`src/rtl/midi_pkg.sv`:
```
// Shared constants and types for the drum kit MIDI OUT note transmitter.
package midi_pkg;

  localparam logic [7:0] MIDI_NOTE_ON         = 8'h90;
  localparam int         DEFAULT_CLKS_PER_BIT = 3200;
  localparam logic [3:0] DRUM_CHANNEL         = 4'd9;

  typedef struct packed {
    logic [6:0] key;
    logic [6:0] velocity;
  } note_event_t;

  typedef enum logic [1:0] {
    IDLE,
    STATUS,
    KEY,
    VEL
  } tx_state_e;

  // MIDI data bytes carry a 7-bit value with the MSB forced low.
  function automatic logic [7:0] data_byte(input logic [6:0] value);
    return {1'b0, value};
  endfunction

endpackage

```
`src/rtl/midi_uart_tx.sv`:
```
// 8N1 byte serialiser, LSB first; byte_done_o marks the last cycle of the stop bit,
// and a new byte may be loaded in that same cycle so consecutive bytes run gap-free.
module midi_uart_tx #(
  parameter int CLKS_PER_BIT = 3200
) (
  input  logic       clk_i,
  input  logic       rst_i,
  input  logic       load_i,
  input  logic [7:0] data_i,
  output logic       tx_o,
  output logic       idle_o,
  output logic       byte_done_o
);

  localparam int               CNT_W     = $clog2(CLKS_PER_BIT);
  localparam logic [CNT_W-1:0] BAUD_LAST = CNT_W'(CLKS_PER_BIT - 1);
  localparam logic [3:0]       LAST_DATA = 4'd8;
  localparam logic [3:0]       STOP_BIT  = 4'd9;

  logic             busy_q, busy_d;
  logic             tx_q, tx_d;
  logic [7:0]       data_q, data_d;
  logic [3:0]       bit_q, bit_d;
  logic [CNT_W-1:0] baud_q, baud_d;
  logic             bit_end;
  logic             accept;

  assign bit_end     = busy_q && (baud_q == BAUD_LAST);
  assign byte_done_o = bit_end && (bit_q == STOP_BIT);
  assign accept      = load_i && (!busy_q || byte_done_o);
  assign idle_o      = !busy_q;
  assign tx_o        = tx_q;

  // bit_q: 0 = start bit, 1..8 = data bits d[0]..d[7], 9 = stop bit.
  always_comb begin
    busy_d = busy_q;
    tx_d   = tx_q;
    data_d = data_q;
    bit_d  = bit_q;
    baud_d = baud_q;
    if (accept) begin
      busy_d = 1'b1;
      data_d = data_i;
      bit_d  = '0;
      baud_d = '0;
      tx_d   = 1'b0;
    end else if (byte_done_o) begin
      busy_d = 1'b0;
      bit_d  = '0;
      baud_d = '0;
      tx_d   = 1'b1;
    end else if (bit_end) begin
      baud_d = '0;
      bit_d  = bit_q + 4'd1;
      tx_d   = (bit_q == LAST_DATA) ? 1'b1 : data_q[bit_q[2:0]];
    end else if (busy_q) begin
      baud_d = baud_q + CNT_W'(1);
    end
  end

  always_ff @(posedge clk_i) begin
    if (rst_i) begin
      busy_q <= 1'b0;
      tx_q   <= 1'b1;
      data_q <= '0;
      bit_q  <= '0;
      baud_q <= '0;
    end else begin
      busy_q <= busy_d;
      tx_q   <= tx_d;
      data_q <= data_d;
      bit_q  <= bit_d;
      baud_q <= baud_d;
    end
  end

endmodule

```
`src/rtl/midi_note_tx.sv`:
```
// MIDI OUT Note On transmitter: event FIFO, status/key/velocity sequencer, 8N1 serialiser.
// Running status (repeated status byte suppression) is enabled by MIDI_TX_RUNNING_STATUS_EN.
module midi_note_tx
  import midi_pkg::*;
#(
  parameter int         CLKS_PER_BIT = DEFAULT_CLKS_PER_BIT,
  parameter int         FIFO_DEPTH   = 4,
  parameter logic [3:0] MIDI_CHANNEL = DRUM_CHANNEL
`ifdef MIDI_TX_RUNNING_STATUS_EN
  , parameter int       RS_IDLE_CYCLES = 1 << 24
`endif
) (
  input  logic       clk_100MHz,
  input  logic       rst,
  input  logic       note_valid,
  output logic       note_ready,
  input  logic [6:0] note_key,
  input  logic [6:0] note_velocity,
  output logic       midi_tx,
  output logic       tx_busy
);

  localparam int               PTR_W       = (FIFO_DEPTH > 1) ? $clog2(FIFO_DEPTH) : 1;
  localparam int               CNT_W       = PTR_W + 1;
  localparam logic [CNT_W-1:0] FULL_COUNT  = CNT_W'(FIFO_DEPTH);
  localparam logic [7:0]       STATUS_BYTE = MIDI_NOTE_ON | {4'h0, MIDI_CHANNEL};

  note_event_t      fifo_mem [FIFO_DEPTH];
  note_event_t      in_event, fifo_head;
  note_event_t      evt_q, evt_d;
  logic [PTR_W-1:0] wr_ptr_q, wr_ptr_d, rd_ptr_q, rd_ptr_d;
  logic [CNT_W-1:0] count_q, count_d;
  logic             push, pop;

  tx_state_e        state_q, state_d;
  logic             ser_load, ser_idle, ser_tx, byte_done;
  logic [7:0]       ser_data;
  logic             skip_status;
  logic             midi_tx_q, tx_busy_q;

  assign in_event   = {note_key, note_velocity};
  assign fifo_head  = fifo_mem[rd_ptr_q];
  assign note_ready = (count_q != FULL_COUNT);
  assign push       = note_valid && note_ready;
  assign midi_tx    = midi_tx_q;
  assign tx_busy    = tx_busy_q;

  always_comb begin
    wr_ptr_d = wr_ptr_q;
    rd_ptr_d = rd_ptr_q;
    count_d  = count_q;
    if (push) wr_ptr_d = wr_ptr_q + PTR_W'(1);
    if (pop)  rd_ptr_d = rd_ptr_q + PTR_W'(1);
    case ({push, pop})
      2'b10:   count_d = count_q + CNT_W'(1);
      2'b01:   count_d = count_q - CNT_W'(1);
      default: count_d = count_q;
    endcase
  end

  always_ff @(posedge clk_100MHz) begin
    if (push) fifo_mem[wr_ptr_q] <= in_event;
  end

  // state_q names the byte currently on the wire; the next byte is loaded on byte_done
  // so the three bytes of one message leave back-to-back.
  always_comb begin
    state_d  = state_q;
    evt_d    = evt_q;
    pop      = 1'b0;
    ser_load = 1'b0;
    ser_data = '0;
    unique case (state_q)
      IDLE: begin
        if ((count_q != '0) && ser_idle) begin
          pop      = 1'b1;
          evt_d    = fifo_head;
          ser_load = 1'b1;
          if (skip_status) begin
            ser_data = data_byte(fifo_head.key);
            state_d  = KEY;
          end else begin
            ser_data = STATUS_BYTE;
            state_d  = STATUS;
          end
        end
      end
      STATUS: begin
        if (byte_done) begin
          ser_load = 1'b1;
          ser_data = data_byte(evt_q.key);
          state_d  = KEY;
        end
      end
      KEY: begin
        if (byte_done) begin
          ser_load = 1'b1;
          ser_data = data_byte(evt_q.velocity);
          state_d  = VEL;
        end
      end
      VEL: begin
        if (byte_done) state_d = IDLE;
      end
      default: state_d = IDLE;
    endcase
  end

  // The serialiser output is re-registered, so the line trails the sequencer by one cycle.
  always_ff @(posedge clk_100MHz) begin
    if (rst) begin
      wr_ptr_q  <= '0;
      rd_ptr_q  <= '0;
      count_q   <= '0;
      state_q   <= IDLE;
      evt_q     <= '0;
      midi_tx_q <= 1'b1;
      tx_busy_q <= 1'b0;
    end else begin
      wr_ptr_q  <= wr_ptr_d;
      rd_ptr_q  <= rd_ptr_d;
      count_q   <= count_d;
      state_q   <= state_d;
      evt_q     <= evt_d;
      midi_tx_q <= ser_tx;
      tx_busy_q <= (count_q != '0) || (state_q != IDLE);
    end
  end

  midi_uart_tx #(
    .CLKS_PER_BIT(CLKS_PER_BIT)
  ) u_uart_tx (
    .clk_i      (clk_100MHz),
    .rst_i      (rst),
    .load_i     (ser_load),
    .data_i     (ser_data),
    .tx_o       (ser_tx),
    .idle_o     (ser_idle),
    .byte_done_o(byte_done)
  );

`ifdef MIDI_TX_RUNNING_STATUS_EN
  localparam int              IDLE_W    = $clog2(RS_IDLE_CYCLES + 1);
  localparam logic [IDLE_W-1:0] IDLE_LAST = IDLE_W'(RS_IDLE_CYCLES - 1);

  logic [7:0]        last_status_q, last_status_d;
  logic [IDLE_W-1:0] idle_cnt_q, idle_cnt_d;
  logic              line_idle;
  logic              status_sent;

  assign skip_status = (last_status_q == STATUS_BYTE);
  assign status_sent = pop && !skip_status;
  assign line_idle   = (state_q == IDLE) && (count_q == '0);

  // Forget the running status after a long silence so late-joining receivers resync.
  always_comb begin
    idle_cnt_d    = idle_cnt_q;
    last_status_d = last_status_q;
    if (!line_idle) begin
      idle_cnt_d = '0;
    end else if (idle_cnt_q != IDLE_LAST) begin
      idle_cnt_d = idle_cnt_q + IDLE_W'(1);
    end else begin
      last_status_d = 8'h00;
    end
    if (status_sent) last_status_d = STATUS_BYTE;
  end

  always_ff @(posedge clk_100MHz) begin
    if (rst) begin
      last_status_q <= 8'h00;
      idle_cnt_q    <= '0;
    end else begin
      last_status_q <= last_status_d;
      idle_cnt_q    <= idle_cnt_d;
    end
  end
`else
  assign skip_status = 1'b0;
`endif

endmodule
```
`config.mk`:
```
export PLATFORM = asap7
export DESIGN_NAME = midi_note_tx
export DESIGN_NICKNAME = d
export VERILOG_FILES = /design/src/rtl/midi_pkg.sv /design/src/rtl/midi_uart_tx.sv /design/src/rtl/midi_note_tx.sv
export SDC_FILE = /design/constraint.sdc
export NUM_CORES = 1
export LEC_CHECK = 0
export ABC_AREA = 1
export BUFFER_PORTS_ARGS = -buffer_cell BUFx2_ASAP7_75t_R
export CAP_MARGIN = 5
export CELL_PAD_IN_SITES_DETAIL_PLACEMENT = 1
export CELL_PAD_IN_SITES_GLOBAL_PLACEMENT = 2
export CORE_MARGIN = 3
export CORE_UTILIZATION = 45
export CORNER = BC
export DETAILED_ROUTE_END_ITERATION = 8
export PLACE_DENSITY = 0.91
export SYNTH_ARGS = -nofsm -noshare
export SYNTH_HDL_FRONTEND = slang
export SYNTH_HIERARCHICAL = 1
export SYNTH_MINIMUM_KEEP_SIZE = 0
export SYNTH_SLANG_ARGS = --single-unit
```
`constraint.sdc`:
```
# times in ps, capacitances in fF
create_clock -name clk_100MHz -period 830 [get_ports clk_100MHz]
set_input_delay 83 -clock clk_100MHz [delete_from_list [all_inputs] [get_ports clk_100MHz]]
set_output_delay 83 -clock clk_100MHz [all_outputs]
set_load 1 [all_outputs]
```
==> Yosys cells after proc, flatten, opt, wreduce, memory -nomap -nowiden <==
Memory sizes are Yosys's and may differ from the RTL's. A register that Yosys moved wholly into a read port is not among the register bits.
Cells that the tools add are included.
{ "totals": {"inputBits": 17, "memories": 1, "register_bits": 37, "output_inout_bits": 3, "mem_bits_rw": 56, "elab_cells": 75} }
{ "classes": {"order_cmp": 1, "reduce_logical": 19, "addsub": 6, "n_mux": 24, "n_eq_ne": 13} }
{ "mem_list": {"columns": ["name", "depth", "width", "rd", "rd_clocked_by_memory_dff", "write_ports", "line_no", "rtl"], "rows": [
  ["fifo_mem", 4, 14, 1, 1, 1, "midi_note_tx.sv:28", "note_event_t fifo_mem [FIFO_DEPTH];"]
]} }
{ "ops": {"columns": ["cell", "n"], "rows": [
  ["$pmux W8 S3", 1],
  ["$mux W7", 2],
  ["$add A12 B1 Y12 const B", 1],
  ["$eq A12 B12 Y1 const B", 1],
  ["$mux W1", 12],
  ["$eq A4 B4 Y1 const B", 2],
  ["$mux W2", 4],
  ["$mux W8", 1],
  ["$pmux W2 S4", 1],
  ["$eq A2 B2 Y1 const B", 3],
  ["$ne A2 B1 Y1 const B", 3],
  ["$pmux W3 S2", 1],
  ["$reduce_bool A2 Y1", 3],
  ["$reduce_bool A3 Y1", 2],
  ["$logic_and A1 B1 Y1", 5],
  ["$add A2 B1 Y2 const B", 2],
  ["$add A4 B1 Y4 const B", 1],
  ["$eq A2 B1 Y1 const B", 2],
  ["$lt A3 B4 Y1 const B", 1],
  ["$reduce_and A4 Y1", 1],
  ["$reduce_or A4 Y1", 1],
  ["$add A3 B1 Y3 const B", 1],
  ["$bmux W1 S3", 1],
  ["$ne A3 B3 Y1 const B", 1],
  ["other kinds (9)", 10]
]} }

==> Longest topological paths before layout <==
{ "depth": {"ltp_word": 7, "ltp_mapped": 14, "mapped_depth_nobuf": 13} }

==> Cells and area by module <==
The synthesis kept the hierarchy.
{ "by_module_without_submodules": {"columns": ["module", "instances", "seq_area_each_um2", "area_per_inst_um2", "cells_per_inst"], "rows": [
  ["midi_note_tx", 1, 23.620, 55.798, 429],
  ["midi_uart_tx", 1, 7.582, 23.809, 184]
]} }

==> Worst setup path after synthesis <==
No wires, ideal clock.
{ "synth_timing": {"path_type": "reg-to-reg", "start": "register u_uart_tx.busy_q", "end": "register u_uart_tx.baud_q[3]", "stages_incl_launch_ff": 15, "setup_slack_ps": 544.8, "t_arrival_ps": 270.1, "required_time_ps": 814.9, "cell_sequence": "DFFHQNx1 BUFx6f NOR2x1 NAND2x1 NOR2x1 NAND2x1 NOR2x1 OA21x2 NAND2x1 NAND2x1 AND2x2 AOI21x1 AND2x4 BUFx6f AND3x4"} }
{ "synth_via": {"elab_chain_cells": 6, "elab_cells_between_ends": 10, "cone_classes": "mux (3); reduce/logical (7)"} }
{ "synth_rtl": {"columns": ["element", "line_no", "rtl"], "rows": [
  ["start: declaration", "midi_uart_tx.sv:20", "logic busy_q, busy_d;"],
  ["start signal: assignment", "midi_uart_tx.sv:69", "busy_q <= busy_d;"],
  ["$logic_and A1 B1 Y1", "midi_uart_tx.sv:28", "assign bit_end = busy_q && (baud_q == BAUD_LAST);"],
  ["$logic_and A1 B1 Y1", "midi_uart_tx.sv:29", "assign byte_done_o = bit_end && (bit_q == STOP_BIT);"],
  ["via byte_done", "midi_note_tx.sv:36", "logic ser_load, ser_idle, ser_tx, byte_done;"],
  ["$mux W1", "midi_note_tx.sv:89, midi_note_tx.sv:96", null],
  ["$pmux W1 S2", "midi_note_tx.sv:73", "unique case (state_q)"],
  ["via ser_load", "midi_note_tx.sv:36", null],
  ["$logic_and A1 B1 Y1", "midi_uart_tx.sv:30", "assign accept = load_i && (!busy_q || byte_done_o);"],
  ["$reduce_or A4 Y1 (no line)", null, null],
  ["end signal: assignment", "midi_uart_tx.sv:73", "baud_q <= baud_d;"],
  ["end: declaration", "midi_uart_tx.sv:24", "logic [CNT_W-1:0] baud_q, baud_d;"]
]} }
The timed path passes the listed nets, and every way through them passes these cells.
A chain may end at the register's enable or synchronous reset.

==> Final worst setup path <==
{ "layout_timing": {"start": "register u_uart_tx.busy_q", "end": "register u_uart_tx.baud_q[4]"} }
The elaborated chain is that of the path after synthesis.

==> impl_metrics.json <==
{
  "cts-hold-fix-buffers": 0,
  "share_seq_of_total_power": 0.440,
  "m2Wirelength_microns": 548,
  "worstPathMaxFanout": 12,
  "most-common-layout-cells": "DFFHQNx1 (107), NAND2x1 (106), OA21x2 (91)",
  "holdCritPathClass": "flop to flop",
  "end_kind": "flop",
  "cts_sinks": 107,
  "gr-usage-m4": 0.0206,
  "crit_path_cell_trace": "NOR2x1 -> NAND2x1 -> NOR2x1 -> NAND2x1 -> NOR2x1 -> OA21x2 -> NAND2x1 -> NAND2x1 -> AND2x2 -> AOI21x1 -> AND2x4 -> AND3x4",
  "fp.dieArea_sq_um": 372,
  "multi_input_comb_area_sq_um": 43.1,
  "seq_area_sq_um": 31.2,
  "cts_buffers": 9,
  "setup_repair_after_global_routing_missed_its_margin": "no",
  "cp-start-kind": "flop",
  "cell_chosen_for_the_clock_root": "BUFx4",
  "cap_violations": 0,
  "p_per_area_nw_per_um2": 9400,
  "combined_area_of_all_synthesized_cells_sq_um": 79.6,
  "power.share.combinational": 0.410,
  "p_int_uw": 490,
  "grt_use_m3": 0.0996,
  "critical_path.most_common_cell": "NAND2x1",
  "route.final.wire_length_microns": 1370,
  "vias_in_the_first_global_route": 4812,
  "slew_headroom": 0.352,
  "dp_hpwl_microns": 955,
  "tns_ps": 0,
  "die_y_microns": 19.3,
  "crit_slowest_cell": "DFFHQNx1",
  "first_pass_iters": 4,
  "grt.overflow.total": 0,
  "grt_usage": 0.0465,
  "crit_path_start": "u_uart_tx/busy_q",
  "r2r_start": "u_uart_tx/busy_q",
  "netlist-cell-type-count": 30,
  "die-width_microns": 19.3,
  "route.detailed.drc": 0,
  "power.ir.vdd_worst_uv": 1950,
  "core.rowCount": 48,
  "drt.antenna.violating_nets": 0,
  "floorplan.initialDensity": 0.464,
  "yosysSeqAreaShare": 0.392,
  "fp.coreArea_sq_um": 171,
  "outcome": "finished, final reports clean",
  "worst_slew_pin_tran_ps": 207,
  "groute.layer.m2.usage": 0.0944,
  "gp_congestion": 0.530,
  "cp_slowest_stage_delay_ps": 80,
  "post-place-ws_ps": 472,
  "leakage_uw": 0.0492,
  "timing.setup.critical_path_class": "flop to flop",
  "timing.fmax_mhz": 2760,
  "port_buffers": 19,
  "worst_skew_pair.late_latency_ps": 52,
  "drive_gt1_frac": 0.280,
  "cts.repair.resized": 0,
  "routed-wl-m4_microns": 86,
  "worst_setup_hold_path_clk_slew_ps": 25,
  "wl_m3_microns": 715,
  "clockPowerShare": 0.150,
  "timing.critical_path.buf_inv": 0,
  "synth_warnings": 33,
  "synth_fp_nets": 630,
  "dr.first_iter.drc_count": 47,
  "number_of_synthesized_register_bits": 107,
  "fillers": 1118,
  "switching_share": 0.369,
  "worst-endpoint-required_ps": 873,
  "arr_time_crit_path_ps": 405,
  "post-route-period-util": 0.436,
  "grt_pass1_wl_microns": 2280,
  "final_setup_violation_count": 0,
  "postLayoutSetupSlackWorst_ps": 468,
  "clock_tree.htree_level_count": 3,
  "pin_count": 20,
  "routedWlPerCell_microns": 1.92,
  "area_delta_synth_final_pct": 3.92,
  "number_of_failing_hold_endpoints_at_the_final_stage": 0,
  "syn-mean-instance-area_sq_um": 0.130,
  "switchingPower_uw": 287,
  "fin_worst_skew_ps": 4.74,
  "viasPerCell": 6.60,
  "insertedDiodeCount": 0,
  "cts_setup_buffers": 0,
  "worst_hold_startpoint": "u_uart_tx/data_q[7]",
  "post_syn_instances": 613,
  "grt_start_max_net_pins": 31,
  "critPathTopFamily": "simple AND/OR/NAND/NOR gates",
  "layout.nets": 630,
  "dr_total_vias": 4711,
  "max_slew_violation_total_from_the_final_report": 0,
  "final_common_cell": "DFFHQNx1",
  "cts_tree": "built",
  "fin_crit_ps": 362,
  "global_route.peak_usage_layer": "M3",
  "cts-root-to-sink-buffers": 2
}
[final cells by class]
cell class	instances	share of cell area
Inverter	54	0.0289
Clock buffer	12	0.0167
Clock inverter	4	0.00582
Multi-Input combinational cell	422	0.521
Tap cell	96	0.0338
Timing Repair Buffer	19	0.0167
Sequential cell	107	0.377
[worst paths after layout]
path	endpoint	slack [ps]	cells past startpoint
hold / removal	u_uart_tx/data_q[7]	44	3
setup / recovery	u_uart_tx/baud_q[4]	468	12
setup reg to reg	u_uart_tx/baud_q[4]	468	12
hold reg to reg	u_uart_tx/data_q[7]	44	3
[synth_stat cells (all sizes together)]
master	instances	area (sq um)
AND2	14	1.28
AND3	14	1.57
AO21	45	3.94
AO22	7	0.919
AOI21	23	2.68
AOI22	1	0.146
BUF	30	2.93
DFFHQN	107	31.2
INV	54	2.39
NAND2	115	10.6
NAND3	13	2.22
NOR2	64	6.07
NOR3	2	0.452
OA21	91	9.29
OAI21	24	2.80
OR2	4	0.379
OR4	1	0.117
XNOR2	1	0.160
XOR2	3	0.481
[power by group through the flow]
| stage | registers (uW) | clock network [uW] | logic, uW |
|---|---|---|---|
| CTS | 343 | 118 | 321 |
| global route | 346 | 123 | 335 |
| floorplan | 333 | 0 | 312 |
| global placement | 350 | 0 | 315 |
| detailed placement | 351 | 0 | 320 |
| finish | 342 | 117 | 319 |
[cells by family after synthesis]
logic type,Yosys count,synth area share
AND/OR/NAND/NOR,227,0.285
buffers and inverters,84,0.0668
flip-flops,107,0.392
AO/OA/AOI/OAI,191,0.248
XOR/XNOR,4,0.00806
[flip-flops by register name (all words and copies together), names as in the netlist, 2 cells and up]
register / flops
wr_ptr_q: 2
evt_q: 14
state_q: 2
count_q: 3
fifo_mem: 56
u_uart_tx/data_q: 8
u_uart_tx/bit_q: 4
u_uart_tx/baud_q: 12
rd_ptr_q: 2
[layer usage]
metal | share of wire | up-vias
M7 | 0 | -
M6 | 0 | 0
M5 | 0.017 | 0
M4 | 0.063 | 19
M3 | 0.52 | 104
M2 | 0.40 | 2602
M1 | - | 1986
[through the flow]
| stage | instances | power, uW | instance area [sq um] | hold WS [ps] | utilization |
|---|---|---|---|---|---|
| 6_report | 714 | 778 | 82.7 | 44.5 | 0.482 |
| 3_3_place_gp | 698 | 666 | 80.9 | 43.2 | 0.472 |
| 5_1_grt | 714 | 804 | 82.7 | 43.1 | 0.482 |
| 4_1_cts | 714 | 782 | 82.7 | 44.9 | 0.482 |
| 2_1_floorplan | 613 | 646 | 79.6 | 41.9 | - |
| 3_5_place_dp | 698 | 671 | 80.9 | 44.2 | 0.472 |
[worst min-delay path: cells and delay by family (launching register included)]
kind            cells  cell delay [ps]
buf+inv             1                8
flops               1               37
compound gates      2               13
(Power assumes the default switching activity.)
